$ cat src/rtl/serial_frame_pkg.sv
// Shared framing constants and FSM state encoding for the serial transmit/receive pair.
// No logic and no latency; both ends import these so the line levels stay in agreement.
package serial_frame_pkg;

   typedef enum logic [2:0] {
      ST_IDLE   = 3'd0,
      ST_START  = 3'd1,
      ST_DATA   = 3'd2,
      ST_PARITY = 3'd3,
      ST_STOP   = 3'd4
   } state_t;

   localparam logic START_LEVEL = 1'b1;
   localparam logic STOP_LEVEL  = 1'b0;

endpackage

$ cat src/rtl/serial_frame_shreg.sv
// Loadable WIDTH-bit shift register with a serial-out tap; shifts toward the tap by one bit per shift_i.
// The load takes effect at the next edge; load wins over shift; there is no backpressure.
module serial_frame_shreg #(
   parameter int WIDTH     = 8,
   parameter bit MSB_FIRST = 1'b1
) (
   input  logic             clk,
   input  logic             rst,
   input  logic             load_i,
   input  logic [WIDTH-1:0] load_dat_i,
   input  logic             shift_i,
   input  logic             ser_i,
   output logic             ser_o
);

   logic [WIDTH-1:0] sh_q, sh_d;

   always_comb begin
      sh_d = sh_q;
      if (load_i) begin
         sh_d = load_dat_i;
      end else if (shift_i) begin
         sh_d = MSB_FIRST ? {sh_q[WIDTH-2:0], ser_i} : {ser_i, sh_q[WIDTH-1:1]};
      end
   end

   always_ff @(posedge clk) begin
      if (rst) begin
         sh_q <= '0;
      end else begin
         sh_q <= sh_d;
      end
   end

   assign ser_o = MSB_FIRST ? sh_q[WIDTH-1] : sh_q[0];

endmodule

$ cat src/rtl/serial_frame_tx.sv
// Frames a WIDTH-bit word as start/data/(parity)/stop, one bit per clock; the start bit shows one cycle after accept.
// tx_ready is high only in IDLE and STOP; SERIAL_FRAME_TX_PARITY_EN inserts an even-parity bit before the stop bit.
module serial_frame_tx
   import serial_frame_pkg::*;
#(
   parameter int WIDTH     = 8,
   parameter bit MSB_FIRST = 1'b1
) (
   input  logic             clk,
   input  logic             rst,
   input  logic [WIDTH-1:0] tx_data,
   input  logic             tx_valid,
   output logic             tx_ready,
   output logic             ser_out,
   output logic             frame_act,
   output logic             done
);

   localparam int CW = $clog2(WIDTH + 1);
   localparam logic [CW-1:0] LAST_BIT = CW'(WIDTH - 1);

   state_t          state_q, state_d;
   logic [CW-1:0]   cnt_q, cnt_d;
   logic            ser_out_q, ser_out_d;
   logic            frame_act_q, frame_act_d;
   logic            done_q, done_d;
   logic            tx_ready_q, tx_ready_d;
   logic            accept;
   logic            shift;
   logic            tap;
`ifdef SERIAL_FRAME_TX_PARITY_EN
   logic            parity_q, parity_d;
`endif

   assign accept = tx_valid && tx_ready_q;
   // Every cycle that will display a data bit consumes the tap and advances the register.
   assign shift  = (state_d == ST_DATA);

   serial_frame_shreg #(
      .WIDTH     (WIDTH),
      .MSB_FIRST (MSB_FIRST)
   ) u_shreg (
      .clk        (clk),
      .rst        (rst),
      .load_i     (accept),
      .load_dat_i (tx_data),
      .shift_i    (shift),
      .ser_i      (1'b0),
      .ser_o      (tap)
   );

   always_ff @(posedge clk) begin
      if (rst) begin
         state_q     <= ST_IDLE;
         cnt_q       <= '0;
         ser_out_q   <= 1'b0;
         frame_act_q <= 1'b0;
         done_q      <= 1'b0;
         tx_ready_q  <= 1'b1;
      end else begin
         state_q     <= state_d;
         cnt_q       <= cnt_d;
         ser_out_q   <= ser_out_d;
         frame_act_q <= frame_act_d;
         done_q      <= done_d;
         tx_ready_q  <= tx_ready_d;
      end
   end

`ifdef SERIAL_FRAME_TX_PARITY_EN
   assign parity_d = accept ? ^tx_data : parity_q;

   always_ff @(posedge clk) begin
      if (rst) begin
         parity_q <= 1'b0;
      end else begin
         parity_q <= parity_d;
      end
   end
`endif

   always_comb begin
      state_d = state_q;
      cnt_d   = (state_q == ST_DATA) ? cnt_q + 1'b1 : '0;
      case (state_q)
         ST_IDLE:  if (accept) state_d = ST_START;
         ST_START: state_d = ST_DATA;
         ST_DATA: begin
            if (cnt_q == LAST_BIT) begin
`ifdef SERIAL_FRAME_TX_PARITY_EN
               state_d = ST_PARITY;
`else
               state_d = ST_STOP;
`endif
            end
         end
`ifdef SERIAL_FRAME_TX_PARITY_EN
         ST_PARITY: state_d = ST_STOP;
`endif
         ST_STOP:  state_d = accept ? ST_START : ST_IDLE;
         default:  state_d = ST_IDLE;
      endcase
   end

   // Outputs are decoded from the next state and registered, so they line up with state_q.
   always_comb begin
      ser_out_d   = 1'b0;
      frame_act_d = 1'b1;
      done_d      = 1'b0;
      tx_ready_d  = 1'b0;
      case (state_d)
         ST_START: ser_out_d = START_LEVEL;
         ST_DATA:  ser_out_d = tap;
`ifdef SERIAL_FRAME_TX_PARITY_EN
         ST_PARITY: ser_out_d = parity_q;
`endif
         ST_STOP: begin
            ser_out_d  = STOP_LEVEL;
            done_d     = 1'b1;
            tx_ready_d = 1'b1;
         end
         default: begin
            frame_act_d = 1'b0;
            tx_ready_d  = 1'b1;
         end
      endcase
   end

   assign tx_ready  = tx_ready_q;
   assign ser_out   = ser_out_q;
   assign frame_act = frame_act_q;
   assign done      = done_q;

endmodule

$ cat config.mk
export PLATFORM = asap7
export DESIGN_NAME = serial_frame_tx
export DESIGN_NICKNAME = d
export VERILOG_FILES = /design/src/rtl/serial_frame_pkg.sv /design/src/rtl/serial_frame_shreg.sv /design/src/rtl/serial_frame_tx.sv
export SDC_FILE = /design/constraint.sdc
export NUM_CORES = 1
export LEC_CHECK = 0
export ABC_CLOCK_PERIOD_IN_PS = 220
export BUFFER_PORTS_ARGS = -buffer_cell BUFx2_ASAP7_75t_R
export CAP_MARGIN = 10
export CORE_ASPECT_RATIO = 0.75
export CORE_MARGIN = 1
export CORE_UTILIZATION = 50
export CORNER = BC
export DETAILED_ROUTE_END_ITERATION = 12
export PLACE_DENSITY = 0.73
export REMOVE_ABC_BUFFERS = 1
export SYNTH_ARGS = -nofsm -noshare
export SYNTH_HDL_FRONTEND = slang
export SYNTH_SLANG_ARGS = --single-unit
$ cat constraint.sdc
# times in ps, capacitances in fF
create_clock -name clk -period 220 [get_ports clk]
set_clock_uncertainty 5 [all_clocks]
set_input_delay 33 -clock clk [delete_from_list [all_inputs] [get_ports clk]]
set_output_delay 33 -clock clk [all_outputs]
set_load 2 [all_outputs]
Word level (Yosys, flattened, before mapping)
Index checks and enable logic that the tools add are counted.

Logic and storage cells: 32. Input port bits: 11. Bits in registers: 19. Output and inout port bits: 4.

Add/subtract/negate cells: 1. Bitwise logic cells: 1. Reduce and logical (&&, ||, !) cells: 6. Multiplexer cells: 10. Equal/unequal tests: 7.

Operators by type and width (count): 8-bit 2-to-1 mux (2); 3-bit one-hot mux with 4 select lines (1); 3-bit by 1-bit equality test with 1-bit output, second input constant (2); 3-bit by 2-bit equality test with 1-bit output, second input constant (2); 3-bit equality test, second input constant (2); 3-bit 2-to-1 mux (2); 4-bit by 1-bit adder with 4-bit output, second input constant (1); 4-bit by 3-bit equality test with 1-bit output, second input constant (1); 1-bit 2-to-1 mux (4); 2-bit OR reduction (2); 3-bit logical NOT (1); 3-bit OR reduction (1); 1-bit one-hot mux with 2 select lines (1); 2-bit nonzero test (1); 1-bit logical AND (1); 1-bit NOT (1).

Depth between registers and ports, before layout
Gate-level depths: netlist (run 1).

Depth in word-level cells: 6. Gate-level depth with buffers: 5. Gate-level depth less buffers: 4.

Modules after synthesis
Synthesis (run 1) repeated with hierarchy kept, for this count alone.

Cells, all modules: 91. Area total of the unflattened synthesis: 12.043 sq um.

Modules (own cells, without submodules): serial_frame_shreg (cells each 48, instances 1, area each 6.109 sq um, seq. area each 2.333 sq um); serial_frame_tx (cells each 43, instances 1, area each 5.934 sq um, seq. area each 2.916 sq um).

Worst setup path before layout (run 1)
No wires, ideal clock.

Path kind: register -> register. From: reg cnt_q[0]. To: reg u_shreg.sh_q[2]. Stages on the path, launching flop included: 6. Slack: 56.9 ps. Data required time: 205.5 ps. Path buffers: 1. Setup time: 9.5 ps. Data arrival time: 148.6 ps. Clock period less this slack: 163.1 ps. Cell sequence: DFFHQNx1 > NOR3x1 > AND2x2 > BUFx3 > OA211x2 > AO221x2.

Cells in the longest elaborated chain, start to end: 5.

RTL lines: start: declaration (RTL line serial_frame_tx.sv:23) `logic [CW-1:0] cnt_q, cnt_d;`; start signal: assignment (RTL line serial_frame_tx.sv:62) `cnt_q <= cnt_d;`; 4-bit by 3-bit equality test with 1-bit output (RTL line serial_frame_tx.sv:89) `if (cnt_q == LAST_BIT) begin`; 3-bit 2-to-1 mux (RTL line serial_frame_tx.sv:89); 3-bit one-hot mux with 4 select lines (RTL line serial_frame_tx.sv:85) `case (state_q)`; 3-bit by 2-bit equality test with 1-bit output (RTL line serial_frame_tx.sv:37) `assign shift = (state_d == ST_DATA);`; 2-bit nonzero test (no source line); end signal: assignment (RTL line serial_frame_shreg.sv:29) `sh_q <= '0;`; end signal: assignment (RTL line serial_frame_shreg.sv:31) `sh_q <= sh_d;`; end: declaration (RTL line serial_frame_shreg.sv:16) `logic [WIDTH-1:0] sh_q, sh_d;`.

No other way between the ends. A chain may end at the register's enable or synchronous reset.

Worst setup path in the final report (run 1)
From: reg state_q[0]. To: reg u_shreg.sh_q[1].

Cells in the longest elaborated chain, start to end: 4. Elaborated cells on any way between the ends: 9. Classes of those cells: 4 x eq/ne; 3 x mux; 2 x reduce/logical.

RTL lines: start: declaration (RTL line serial_frame_tx.sv:22) `state_t state_q, state_d;`; start signal: assignment (RTL line serial_frame_tx.sv:61) `state_q <= state_d;`; 3-bit equality test, or another cell as far along (RTL line serial_frame_tx.sv:85); 3-bit one-hot mux with 4 select lines (*) (RTL line serial_frame_tx.sv:85); 3-bit by 2-bit equality test with 1-bit output (*) (RTL line serial_frame_tx.sv:37); 2-bit nonzero test (no source line) (*).

Mark *: on every way between the ends. The rest lies on a longest branch, timed or not.

==> metrics.md, run 1 <==
| Metric | Value |
|---|---|
| Status | `finished clean` |
| CP startpoint kind | `flip-flop` |
| Cell Area, Placed | `14.0 µm²` |
| Initial detailed-routing violation count | `41` |
| Number of fill cells in the layout | `130` |
| Crit Path Class | `flip-flop to flip-flop` |
| Multi-input logic area | `6.07 µm²` |
| H-tree levels | `1` |
| Vias | `831` |
| Clock Sinks | `18` |
| Final setup viols | `0` |
| Design area | `14.3 µm²` |
| Vias in the first global route | `825` |
| Final period util | `81.0%` |
| # port buffers | `14` |
| First-pass GRT wire length | `342 µm` |
| GPL Wtd Cong | `0.485` |
| Final Power | `0.000260 W` |
| TNS Setup | `0 ps` |
| Full die area | `49.1 µm²` |
| Place WS | `41.4 ps` |
| P per Cell Area | `18200 mW/mm²` |
| Clk slew on worst S/H paths | `24 ps` |
| DP HPWL | `144 µm` |
| Yosys warns | `1` |
| Vias per cell | `6.20` |
| Largest net degree at the start of global routing | `13` |
| Critical Path, Cell by Cell | `INVx1 > OR3x1 > OAI21x1 > AO211x2` |
| Final setup margin | `41.7 ps` |
| Max_cap viols | `0` |
| Syn_area_per_cell | `0.138 µm²` |
| Max Freq | `5.61 GHz` |
| Worst vdd ir | `7.50 mV` |
| Drt drc | `0` |
| Leak Pwr | `8.55 nW` |
| Worst-Skew Late Latency | `34 ps` |
| Ant. Diodes | `0` |
| Seq cells post-synth | `18` |
| Gr ovfl total | `0` |
| Syn Std Cell Area | `12.5 µm²` |
| Crit-path slowest cell | `DFFHQNx1` |
| Row Count | `15` |
| Area Growth Syn to Fin | `14.8%` |
| RSZ-0062 raised after global routing | `no` |
| Final WL | `197 µm` |
| Critical Path Fanout Max | `11` |
| Most frequent cells in the layout | `DFFHQNx1, BUFx2, OA211x2, INVx1, AND2x2` |
| Post-CTS Setup Bufs | `0` |
| Slew Viols, Final | `0` |
| CORE AREA | `23.2 µm²` |
| Register area share after synthesis | `42.2%` |
| WP data required | `242 ps` |
| Worst path max stage delay | `47 ps` |
| HP Class | `primary input to flip-flop` |
| Crit end category | `flip-flop` |
| Starting Density | `53.7%` |
| Ys flop type | `DFFHQNx1` |
| Final Hold Viols | `0` |
| Avg WL per Cell | `1.47 µm` |
| Drt first pass iters | `4` |
| Share of cells above drive strength 1 | `51.9%` |
| CTS tree | `built` |
| Height of the chip | `6.32 µm` |
| Total CTS buffers | `3` |
| Resized Gates After CTS | `0` |
| Post-synth ARST share | `0%` |
| Worst-Margin Slew | `58.6 ps` |
| Die W | `7.76 µm` |
| Commonest non-fill, non-tap cell in the layout | `DFFHQNx1` |
| GRT Util Overall | `5.47%` |
| Clock Tree Buf Depth | `2` |
| Cell depth of the worst hold path | `2` |
| Cells after Synth | `90` |
| Hold_ws | `7.02 ps` |
| Top-level I/O count | `15` |
| Layout Nets | `116` |
| Worst path arrival time | `200 ps` |
| Final min period | `178 ps` |
| Post-CTS Hold Fix Bufs | `0` |
| Final ANT Viol Nets | `0` |
| Slew margin rel. | `81.7%` |
| Clock Tree Root | `BUFx2` |
| R2R cell count | `4` |
| Synth cell types | `23` |
| Storage cell area | `5.25 µm²` |
==> stage by stage <==
step                cells  util, %
detailed placement    130     60.2
CTS                   134     61.6
floorplan              86        -
finish                134     61.6
global placement      130     60.2
global route          134     61.6
==> layout make-up <==
cell class,instances,share of cell area (%)
Multi-Input combinational cell,52,42.4
Clock buffer,4,2.35
Inverter,16,5.20
Sequential cell,18,36.7
Tap cell,30,6.12
Timing Repair Buffer,14,7.14
==> state kept, by name, summed over array words and instances, names as in the netlist <==
| signal | cells |
|---|---|
| cnt_q | 4 |
| frame_act | 1 |
| ser_out | 1 |
| state_q | 3 |
| tx_ready | 1 |
| u_shreg.sh_q | 8 |
==> power breakdown <==
part           internal [W]  switching (W)
logic             0.0000253      0.0000234
clock network     0.0000294      0.0000398
registers          0.000136     0.00000641
==> synth_stat cells (2+ instances only) <==
cell type / number / area (µm²)
AND2x2: 6 / 0.525
AND3x1: 3 / 0.262
AO221x1: 3 / 0.437
AO221x2: 3 / 0.481
BUFx3: 2 / 0.175
DFFHQNx1: 18 / 5.25
INVx1: 14 / 0.612
NOR2x1: 4 / 0.350
OA211x2: 16 / 1.87
OA21x2: 5 / 0.510
OAI21x1: 2 / 0.233
OR3x1: 3 / 0.262
==> cells by family after synthesis <==
logic type / share of synthesized area, %
XOR/XNOR: 2.58
AO/OA/AOI/OAI: 32.8
buffers and inverters: 9.13
AND/OR/NAND/NOR: 13.3
flip-flops: 42.2
==> worst max-delay path: cells and delay by family (launching register included) <==
kind                   cells  cell delay (ps)
and+or+nand+nor            1               42
DFF                        1               47
buffers and inverters      1               11
AOI/OAI and AO/OA          2               66
==> path summary, 6_finish.rpt <==
| check | slack, ps | endpoint | startpoint |
|---|---|---|---|
| setup / recovery | 42 | u_shreg.sh_q[1]$_SDFFE_PP0P_ | state_q[0]$_SDFF_PP0_ |
| hold / removal | 7 | frame_act$_SDFF_PP0_ | rst |
| setup reg to reg | 42 | u_shreg.sh_q[1]$_SDFFE_PP0P_ | state_q[0]$_SDFF_PP0_ |
| hold reg to reg | 40 | ser_out$_SDFF_PP0_ | u_shreg.sh_q[7]$_SDFFE_PP0P_ |
==> layer usage <==
layer  vias up  GRT usage [%]  wire [µm]
M7           -              0          0
M4           8           3.11         15
M3          42           10.0         89
M2         433           12.1         85
M1         348              -          -
M6           0              0          0
M5           0           1.82          7
Note: power is estimated with default switching activity, not from simulation.
==> inputs of run 2 (changes only) <==
--- a/config.mk
+++ b/config.mk
@@ -5,7 +5,8 @@
 export SDC_FILE = /design/constraint.sdc
 export NUM_CORES = 1
 export LEC_CHECK = 0
-export ABC_CLOCK_PERIOD_IN_PS = 220
+export ABC_AREA = 1
+export ABC_CLOCK_PERIOD_IN_PS = 180
 export BUFFER_PORTS_ARGS = -buffer_cell BUFx2_ASAP7_75t_R
 export CAP_MARGIN = 10
 export CORE_ASPECT_RATIO = 0.75
@@ -13,7 +14,7 @@
 export CORE_UTILIZATION = 50
 export CORNER = BC
 export DETAILED_ROUTE_END_ITERATION = 12
-export PLACE_DENSITY = 0.73
+export PLACE_DENSITY = 0.72
 export REMOVE_ABC_BUFFERS = 1
 export SYNTH_ARGS = -nofsm -noshare
 export SYNTH_HDL_FRONTEND = slang
==> constraint.sdc (replaced) <==
# times in ps, capacitances in fF
create_clock -name clk -period 180 [get_ports clk]
set_clock_uncertainty 5 [all_clocks]
set_input_delay 27 -clock clk [delete_from_list [all_inputs] [get_ports clk]]
set_output_delay 27 -clock clk [all_outputs]
set_load 2 [all_outputs]
==> metrics.md, run 2 <==
| Metric | Value |
|---|---|
| Starting Density | `53.7% (about the same)` |
| R2R cell count | `7 (+3)` |
| Worst path max stage delay | `50 ps (+3 ps)` |
| HP Class | `primary input to flip-flop` |
| Final min period | `160 ps (-18.5 ps)` |
| Vias in the first global route | `930 (+13%)` |
| Initial detailed-routing violation count | `15 (-63%)` |
| Crit-path slowest cell | `DFFHQNx1` |
| Largest net degree at the start of global routing | `11 (-2)` |
| Critical Path Fanout Max | `7 (-4)` |
| Row Count | `16 (+1)` |
| Share of cells above drive strength 1 | `24.8% (-27 points)` |
| Worst-Skew Late Latency | `33 ps (about the same)` |
| Syn Std Cell Area | `14.0 µm² (+13%)` |
| Cells after Synth | `113 (+26%)` |
| Syn_area_per_cell | `0.124 µm² (-10%)` |
| Post-synth ARST share | `0% (unchanged)` |
| # port buffers | `14 (unchanged)` |
| Worst-Margin Slew | `39.8 ps (-18.8 ps)` |
| Buf/Inv on CP | `2 (+1)` |
| Drt drc | `0 (unchanged)` |
| Resized Gates After CTS | `0 (unchanged)` |
| Clk slew on worst S/H paths | `23 ps (about the same)` |
| DP HPWL | `169 µm (+17%)` |
| Critical Path, Cell by Cell | `NOR2x2 > INVx4 > NOR2x2 > OAI21x1 > BUFx3 > OAI21x1 > AOI21x1` |
| Max Freq | `6.26 GHz (+12%)` |
| WP data required | `198 ps (-44 ps)` |
| Synth area leaders | `DFFHQNx1, AOI21x1, NAND3x1` |
| Worst vdd ir | `3.82 mV (-49%)` |
| Final setup margin | `20.2 ps (-21.5 ps)` |
| M2 wire length | `94 µm (+11%)` |
| CP startpoint kind | `flip-flop` |
| DR WL M4 | `10 µm (-33%)` |
| Ant. Diodes | `0 (unchanged)` |
| Leak Pwr | `9.43 nW (+10%)` |
| Area Growth Syn to Fin | `17.8%` |
| Slew margin rel. | `87.6% (+5.9 points)` |
| Max_cap viols | `0 (unchanged)` |
| CTS tree | `built` |
| Top Registers | `u_shreg.sh_q (8), cnt_q (4), state_q (3)` |
| Vias | `873 (+5.1%)` |
| TNS Setup | `0 ps (unchanged)` |
| GRT Util Overall | `5.48% (about the same)` |
| CORE AREA | `26.1 µm² (+13%)` |
| Drt first pass iters | `2 (-2)` |
| Final WL | `202 µm (+2.5%)` |
| WP depth | `7 (+3)` |
| Top reg by flops | `u_shreg.sh_q` |
| M3 routed WL | `85 µm (-4.5%)` |
| RSZ-0062 raised after global routing | `no` |
| Top Metal Used | `M5` |
| Delay-heaviest family, CP | `flip-flops` |
| GPL Wtd Cong | `0.484 (-0.27%)` |
| Vias per cell | `5.29 (-15%)` |
| Post-CTS Hold Fix Bufs | `0 (unchanged)` |
| Height of the chip | `6.59 µm (+4.2%)` |
| H-tree levels | `1 (unchanged)` |
| Crit Path Class | `flip-flop to flip-flop` |
| Crit end category | `flip-flop` |
| Clock Tree Buf Depth | `2 (unchanged)` |
| Worst path arrival time | `178 ps (-22 ps)` |
| Slew Viols, Final | `0 (unchanged)` |
| Gr ovfl total | `0 (unchanged)` |
| Most common cell in the netlist | `INVx1` |
| Top-level I/O count | `15 (unchanged)` |
| Place WS | `18.3 ps (-23.1 ps)` |
| Max reg flops | `8 (unchanged)` |
| Synth cell types | `17 (-26%)` |
| Ys flop type | `DFFHQNx1` |
| Cell depth of the worst hold path | `3 (+1)` |
| Top-area cell type share of the netlist area | `37.4% (-4.7 points)` |
| Full die area | `53.4 µm² (+8.9%)` |
| Top cells by count, synth | `INVx1, DFFHQNx1, AOI21x1, NOR2x1, AND3x1` |
| Yosys warns | `1 (unchanged)` |
| Commonest non-fill, non-tap cell in the layout | `INVx1` |
| Layout Nets | `145 (+25%)` |
| Avg WL per Cell | `1.22 µm (-17%)` |
| P per Cell Area | `20600 mW/mm² (+13%)` |
| Die W | `8.12 µm (+4.5%)` |
| Most frequent cells in the layout | `INVx1, DFFHQNx1, BUFx2, AOI21x1, NOR2x1` |
| Final Hold Viols | `0 (unchanged)` |
| Status | `finished clean` |
| Total CTS buffers | `3 (unchanged)` |
| Seq cells post-synth | `18 (unchanged)` |
| First-pass GRT wire length | `368 µm (+7.6%)` |
| Post-CTS Setup Bufs | `0 (unchanged)` |
| Final setup viols | `0 (unchanged)` |
| Final period util | `88.8% (+7.7 points)` |
| Clock Sinks | `18 (unchanged)` |
| Register area share after synthesis | `37.4% (-4.7 points)` |
| Post-synth top area cell | `DFFHQNx1` |
| Final ANT Viol Nets | `0 (unchanged)` |
| Clock Tree Root | `BUFx2` |
==> run 2: worst paths after layout <==
kind                                                   start                           end  slack [ps]
worst max-delay path                     cnt_q[0]$_SDFF_PP0_  u_shreg.sh_q[4]$_SDFFE_PP0P_          20
worst max register to register           cnt_q[0]$_SDFF_PP0_  u_shreg.sh_q[4]$_SDFFE_PP0P_          20
worst min register to register  u_shreg.sh_q[7]$_SDFFE_PP0P_            ser_out$_SDFF_PP0_          30
worst min-delay path                              tx_data[0]  u_shreg.sh_q[0]$_SDFFE_PP0P_           3
==> run 2: metrics by stage <==
| stage | instances | hold WS (ps) | total power, W | area, µm² | util (%) |
|---|---|---|---|---|---|
| after floorplan | 110 | 16.7 | 0.000241 | 13.8 | - |
| after detailed placement | 161 | 30.4 | 0.000265 | 16.2 | 61.9 |
| after global placement | 161 | 30.1 | 0.000264 | 16.2 | 61.9 |
| after CTS | 165 | 2.45 | 0.000344 | 16.5 | 63.2 |
| final | 165 | 3.05 | 0.000341 | 16.5 | 63.2 |
| after global routing | 165 | 2.05 | 0.000353 | 16.5 | 63.2 |
==> run 2: worst min-delay path, cell delays in order <==
cell,delay [ps]
BUFx2,11
NAND2x1,9
AOI21x1,8
==> run 2: kinds of logic after synthesis <==
family	share of synthesized area, %
buffers and inverters	10.2
AOI/OAI and AO/OA	17.3
and+or+nand+nor	35.1
DFF	37.4
==> run 2: area by class of cell <==
cell class | instances | area (µm²)
clock buffers | 4 | 0.335
fillers | 146 | 9.61
inverters | 25 | 1.20
multi-input cells | 67 | 7.35
flip-flops and latches | 18 | 5.25
well taps | 32 | 0.933
repair buffers | 19 | 1.46
==> run 2: metal layers <==
layer	GRT usage, %	up-vias
M1	-	392
M2	12.4	434
M3	9.51	31
M4	2.39	16
M5	2.72	0
M6	0	0
M7	0	-
==> run 2: where the power goes <==
part	internal (W)	switching [W]
Sequential	0.000165	0.00000845
Clock	0.0000360	0.0000469
Combinational	0.0000313	0.0000533
Total	0.000232	0.000109
==> inputs of run 3 (changes only) <==
--- a/config.mk
+++ b/config.mk
@@ -6,7 +6,7 @@
 export NUM_CORES = 1
 export LEC_CHECK = 0
 export ABC_AREA = 1
-export ABC_CLOCK_PERIOD_IN_PS = 180
+export ABC_CLOCK_PERIOD_IN_PS = 175
 export BUFFER_PORTS_ARGS = -buffer_cell BUFx2_ASAP7_75t_R
 export CAP_MARGIN = 10
 export CORE_ASPECT_RATIO = 0.75
==> constraint.sdc (replaced) <==
# times in ps, capacitances in fF
create_clock -name clk -period 175 [get_ports clk]
set_clock_uncertainty 5 [all_clocks]
set_input_delay 26.25 -clock clk [delete_from_list [all_inputs] [get_ports clk]]
set_output_delay 26.25 -clock clk [all_outputs]
set_load 2 [all_outputs]
==> metrics.md, run 3 (synthesis results as in run 2) <==
| Metric | Value |
|---|---|
| Avg WL per Cell | `1.23 µm (+0.87%)` |
| CORE AREA | `26.1 µm² (unchanged)` |
| DP HPWL | `173 µm (+2.1%)` |
| Initial detailed-routing violation count | `3 (-12)` |
| Post-Layout Cell Count | `166 (+0.61%)` |
| Area Growth Syn to Fin | `18.1%` |
| Leak Pwr | `9.45 nW (+0.20%)` |
| Slew Viols, Final | `0 (unchanged)` |
| Final setup viols | `0 (unchanged)` |
| Largest net degree at the start of global routing | `10 (-1)` |
| Starting Density | `53.7% (unchanged)` |
| Critical Path Fanout Max | `7 (unchanged)` |
| Max Freq | `6.16 GHz (-1.6%)` |
| Total CTS buffers | `3 (unchanged)` |
| Critical Path, Cell by Cell | `NOR2x2 > INVx4 > NOR2x2 > OAI21x1 > BUFx3 > AOI21x1 > AOI21x1` |
| HP Class | `primary input to flip-flop` |
| Worst-Margin Slew | `39.7 ps (-0.0863 ps)` |
| Buf/Inv on CP | `2 (unchanged)` |
| Crit end category | `flip-flop` |
| GPL Wtd Cong | `0.495 (+2.3%)` |
| Die W | `8.12 µm (unchanged)` |
| Final Hold Viols | `0 (unchanged)` |
| First-pass GRT wire length | `363 µm (-1.4%)` |
| Final WL | `205 µm (+1.5%)` |
| Row Count | `16 (unchanged)` |
| Drt drc | `0 (unchanged)` |
| WP data required | `193 ps (-5 ps)` |
| Max reg flops | `8 (unchanged)` |
| Vias per cell | `5.46 (+3.2%)` |
| Slew margin rel. | `87.6% (about the same)` |
| Post-CTS Setup Bufs | `0 (unchanged)` |
| Max_cap viols | `0 (unchanged)` |
| Resized Gates After CTS | `0 (unchanged)` |
| Vias in the first global route | `937 (+0.75%)` |
| Multi-input logic area | `7.35 µm² (unchanged)` |
| Cell Area, Placed | `16.3 µm² (+0.54%)` |
| Clock Sinks | `18 (unchanged)` |
| Crit-path slowest cell | `DFFHQNx1` |
| Share of cells above drive strength 1 | `25.4% (+0.56 points)` |
| Crit Path Class | `flip-flop to flip-flop` |
| CP startpoint kind | `flip-flop` |
| Clock Tree Buf Depth | `2 (unchanged)` |
| Storage cell area | `5.25 µm² (unchanged)` |
| CTS tree | `built` |
| # port buffers | `14 (unchanged)` |
| Gr ovfl total | `0 (unchanged)` |
| Design area | `16.6 µm² (+0.27%)` |
| Height of the chip | `6.59 µm (unchanged)` |
| Top reg by flops | `u_shreg.sh_q` |
| Worst vdd ir | `4.59 mV (+20%)` |
| Final min period | `162 ps (+2.61 ps)` |
| Most frequent cells in the layout | `INVx1, BUFx2, DFFHQNx1, AOI21x1, NOR2x1` |
| Layout Nets | `147 (+1.4%)` |
| Vias | `906 (+3.8%)` |
| # placed instances | `162 (+0.62%)` |
| Final ANT Viol Nets | `0 (unchanged)` |
| Worst-Skew Late Latency | `33 ps (about the same)` |
| Worst path max stage delay | `51 ps (about the same)` |
| Top Registers | `u_shreg.sh_q (8), cnt_q (4), state_q (3)` |
| RSZ-0062 raised after global routing | `no` |
| Clk slew on worst S/H paths | `21 ps (about the same)` |
| P per Cell Area | `20300 mW/mm² (-1.6%)` |
| Top-level I/O count | `15 (unchanged)` |
| Final period util | `92.8% (+4.0 points)` |
| H-tree levels | `1 (unchanged)` |
| Drt first pass iters | `2 (unchanged)` |
| Status | `finished clean` |
| Number of fill cells in the layout | `156 (+6.8%)` |
| Ant. Diodes | `0 (unchanged)` |
| Commonest non-fill, non-tap cell in the layout | `INVx1` |
| Worst path arrival time | `181 ps (+2 ps)` |
| GRT Util Overall | `5.35% (-0.13 points)` |
| Delay-heaviest family, CP | `flip-flops` |
| Clock Tree Root | `BUFx2` |
| Full die area | `53.4 µm² (unchanged)` |
| Util after Layout | `63.4% (+0.17 points)` |
-- run 3: cell types whose count changed in the layout (fill, tap and decap cells not counted) --
cell / delta
BUFx2: +1
BUFx3: +1
BUFx4f: -1
-- run 3: final timing paths --
| kind | to | slack [ps] | cells past startpoint | from |
|---|---|---|---|---|
| worst max-delay path | u_shreg.sh_q[5]$_SDFFE_PP0P_ | 13 | 7 | cnt_q[0]$_SDFF_PP0_ |
| worst min-delay path | u_shreg.sh_q[0]$_SDFFE_PP0P_ | 3 | 3 | tx_data[0] |
| worst max register to register | u_shreg.sh_q[5]$_SDFFE_PP0P_ | 13 | 7 | cnt_q[0]$_SDFF_PP0_ |
| worst min register to register | ser_out$_SDFF_PP0_ | 30 | 1 | u_shreg.sh_q[7]$_SDFFE_PP0P_ |
-- run 3: layout make-up --
class / count / share of cell area, %
tap: 32 / 5.63
timing repair buffer: 21 / 9.77
multi-input combinational: 67 / 44.4
clock buffer: 3 / 1.32
inverter: 25 / 7.22
sequential: 18 / 31.7
-- run 3: tightest hold or removal path, stage by stage --
cell	delay, ps
BUFx2	11
NAND2x1	9
AOI21x1	8
-- run 3: per-layer routing --
layer | part of all wire, % | GRT usage [%] | routed length (µm)
M4 | 7.3 | 2.46 | 15
M7 | 0 | 0 | 0
M2 | 40 | 11.1 | 82
M5 | 5.9 | 2.29 | 12
M3 | 46 | 10.5 | 94
M6 | 0 | 0 | 0
-- run 3: stage by stage --
| stage | setup TNS (ps) | setup WS, ps | hold WS, ps | total power (W) |
|---|---|---|---|---|
| after global routing | 0 | 6.64 | 2.07 | 0.000346 |
| final | 0 | 12.6 | 2.77 | 0.000336 |
| after floorplan | -0.558 | -0.558 | 16.0 | 0.000248 |
| after global placement | 0 | 14.6 | 30.2 | 0.000273 |
| after CTS | 0 | 13.0 | 1.99 | 0.000339 |
| after detailed placement | 0 | 13.5 | 30.2 | 0.000274 |
-- run 3: power by group --
group,switching (W),internal (W),total (W),leakage (nW)
sequential,0.00000874,0.000170,0.000179,2.91
clock,0.0000452,0.0000235,0.0000687,0.130
combinational,0.0000553,0.0000336,0.0000889,6.41
total,0.000109,0.000227,0.000336,9.45
-- run 3: timing repair --
item                                   in CTS  in global routing
endpoints found under the hold margin       1                  0
setup endpoints to repair                   0                  0
hold buffers                                1                  0
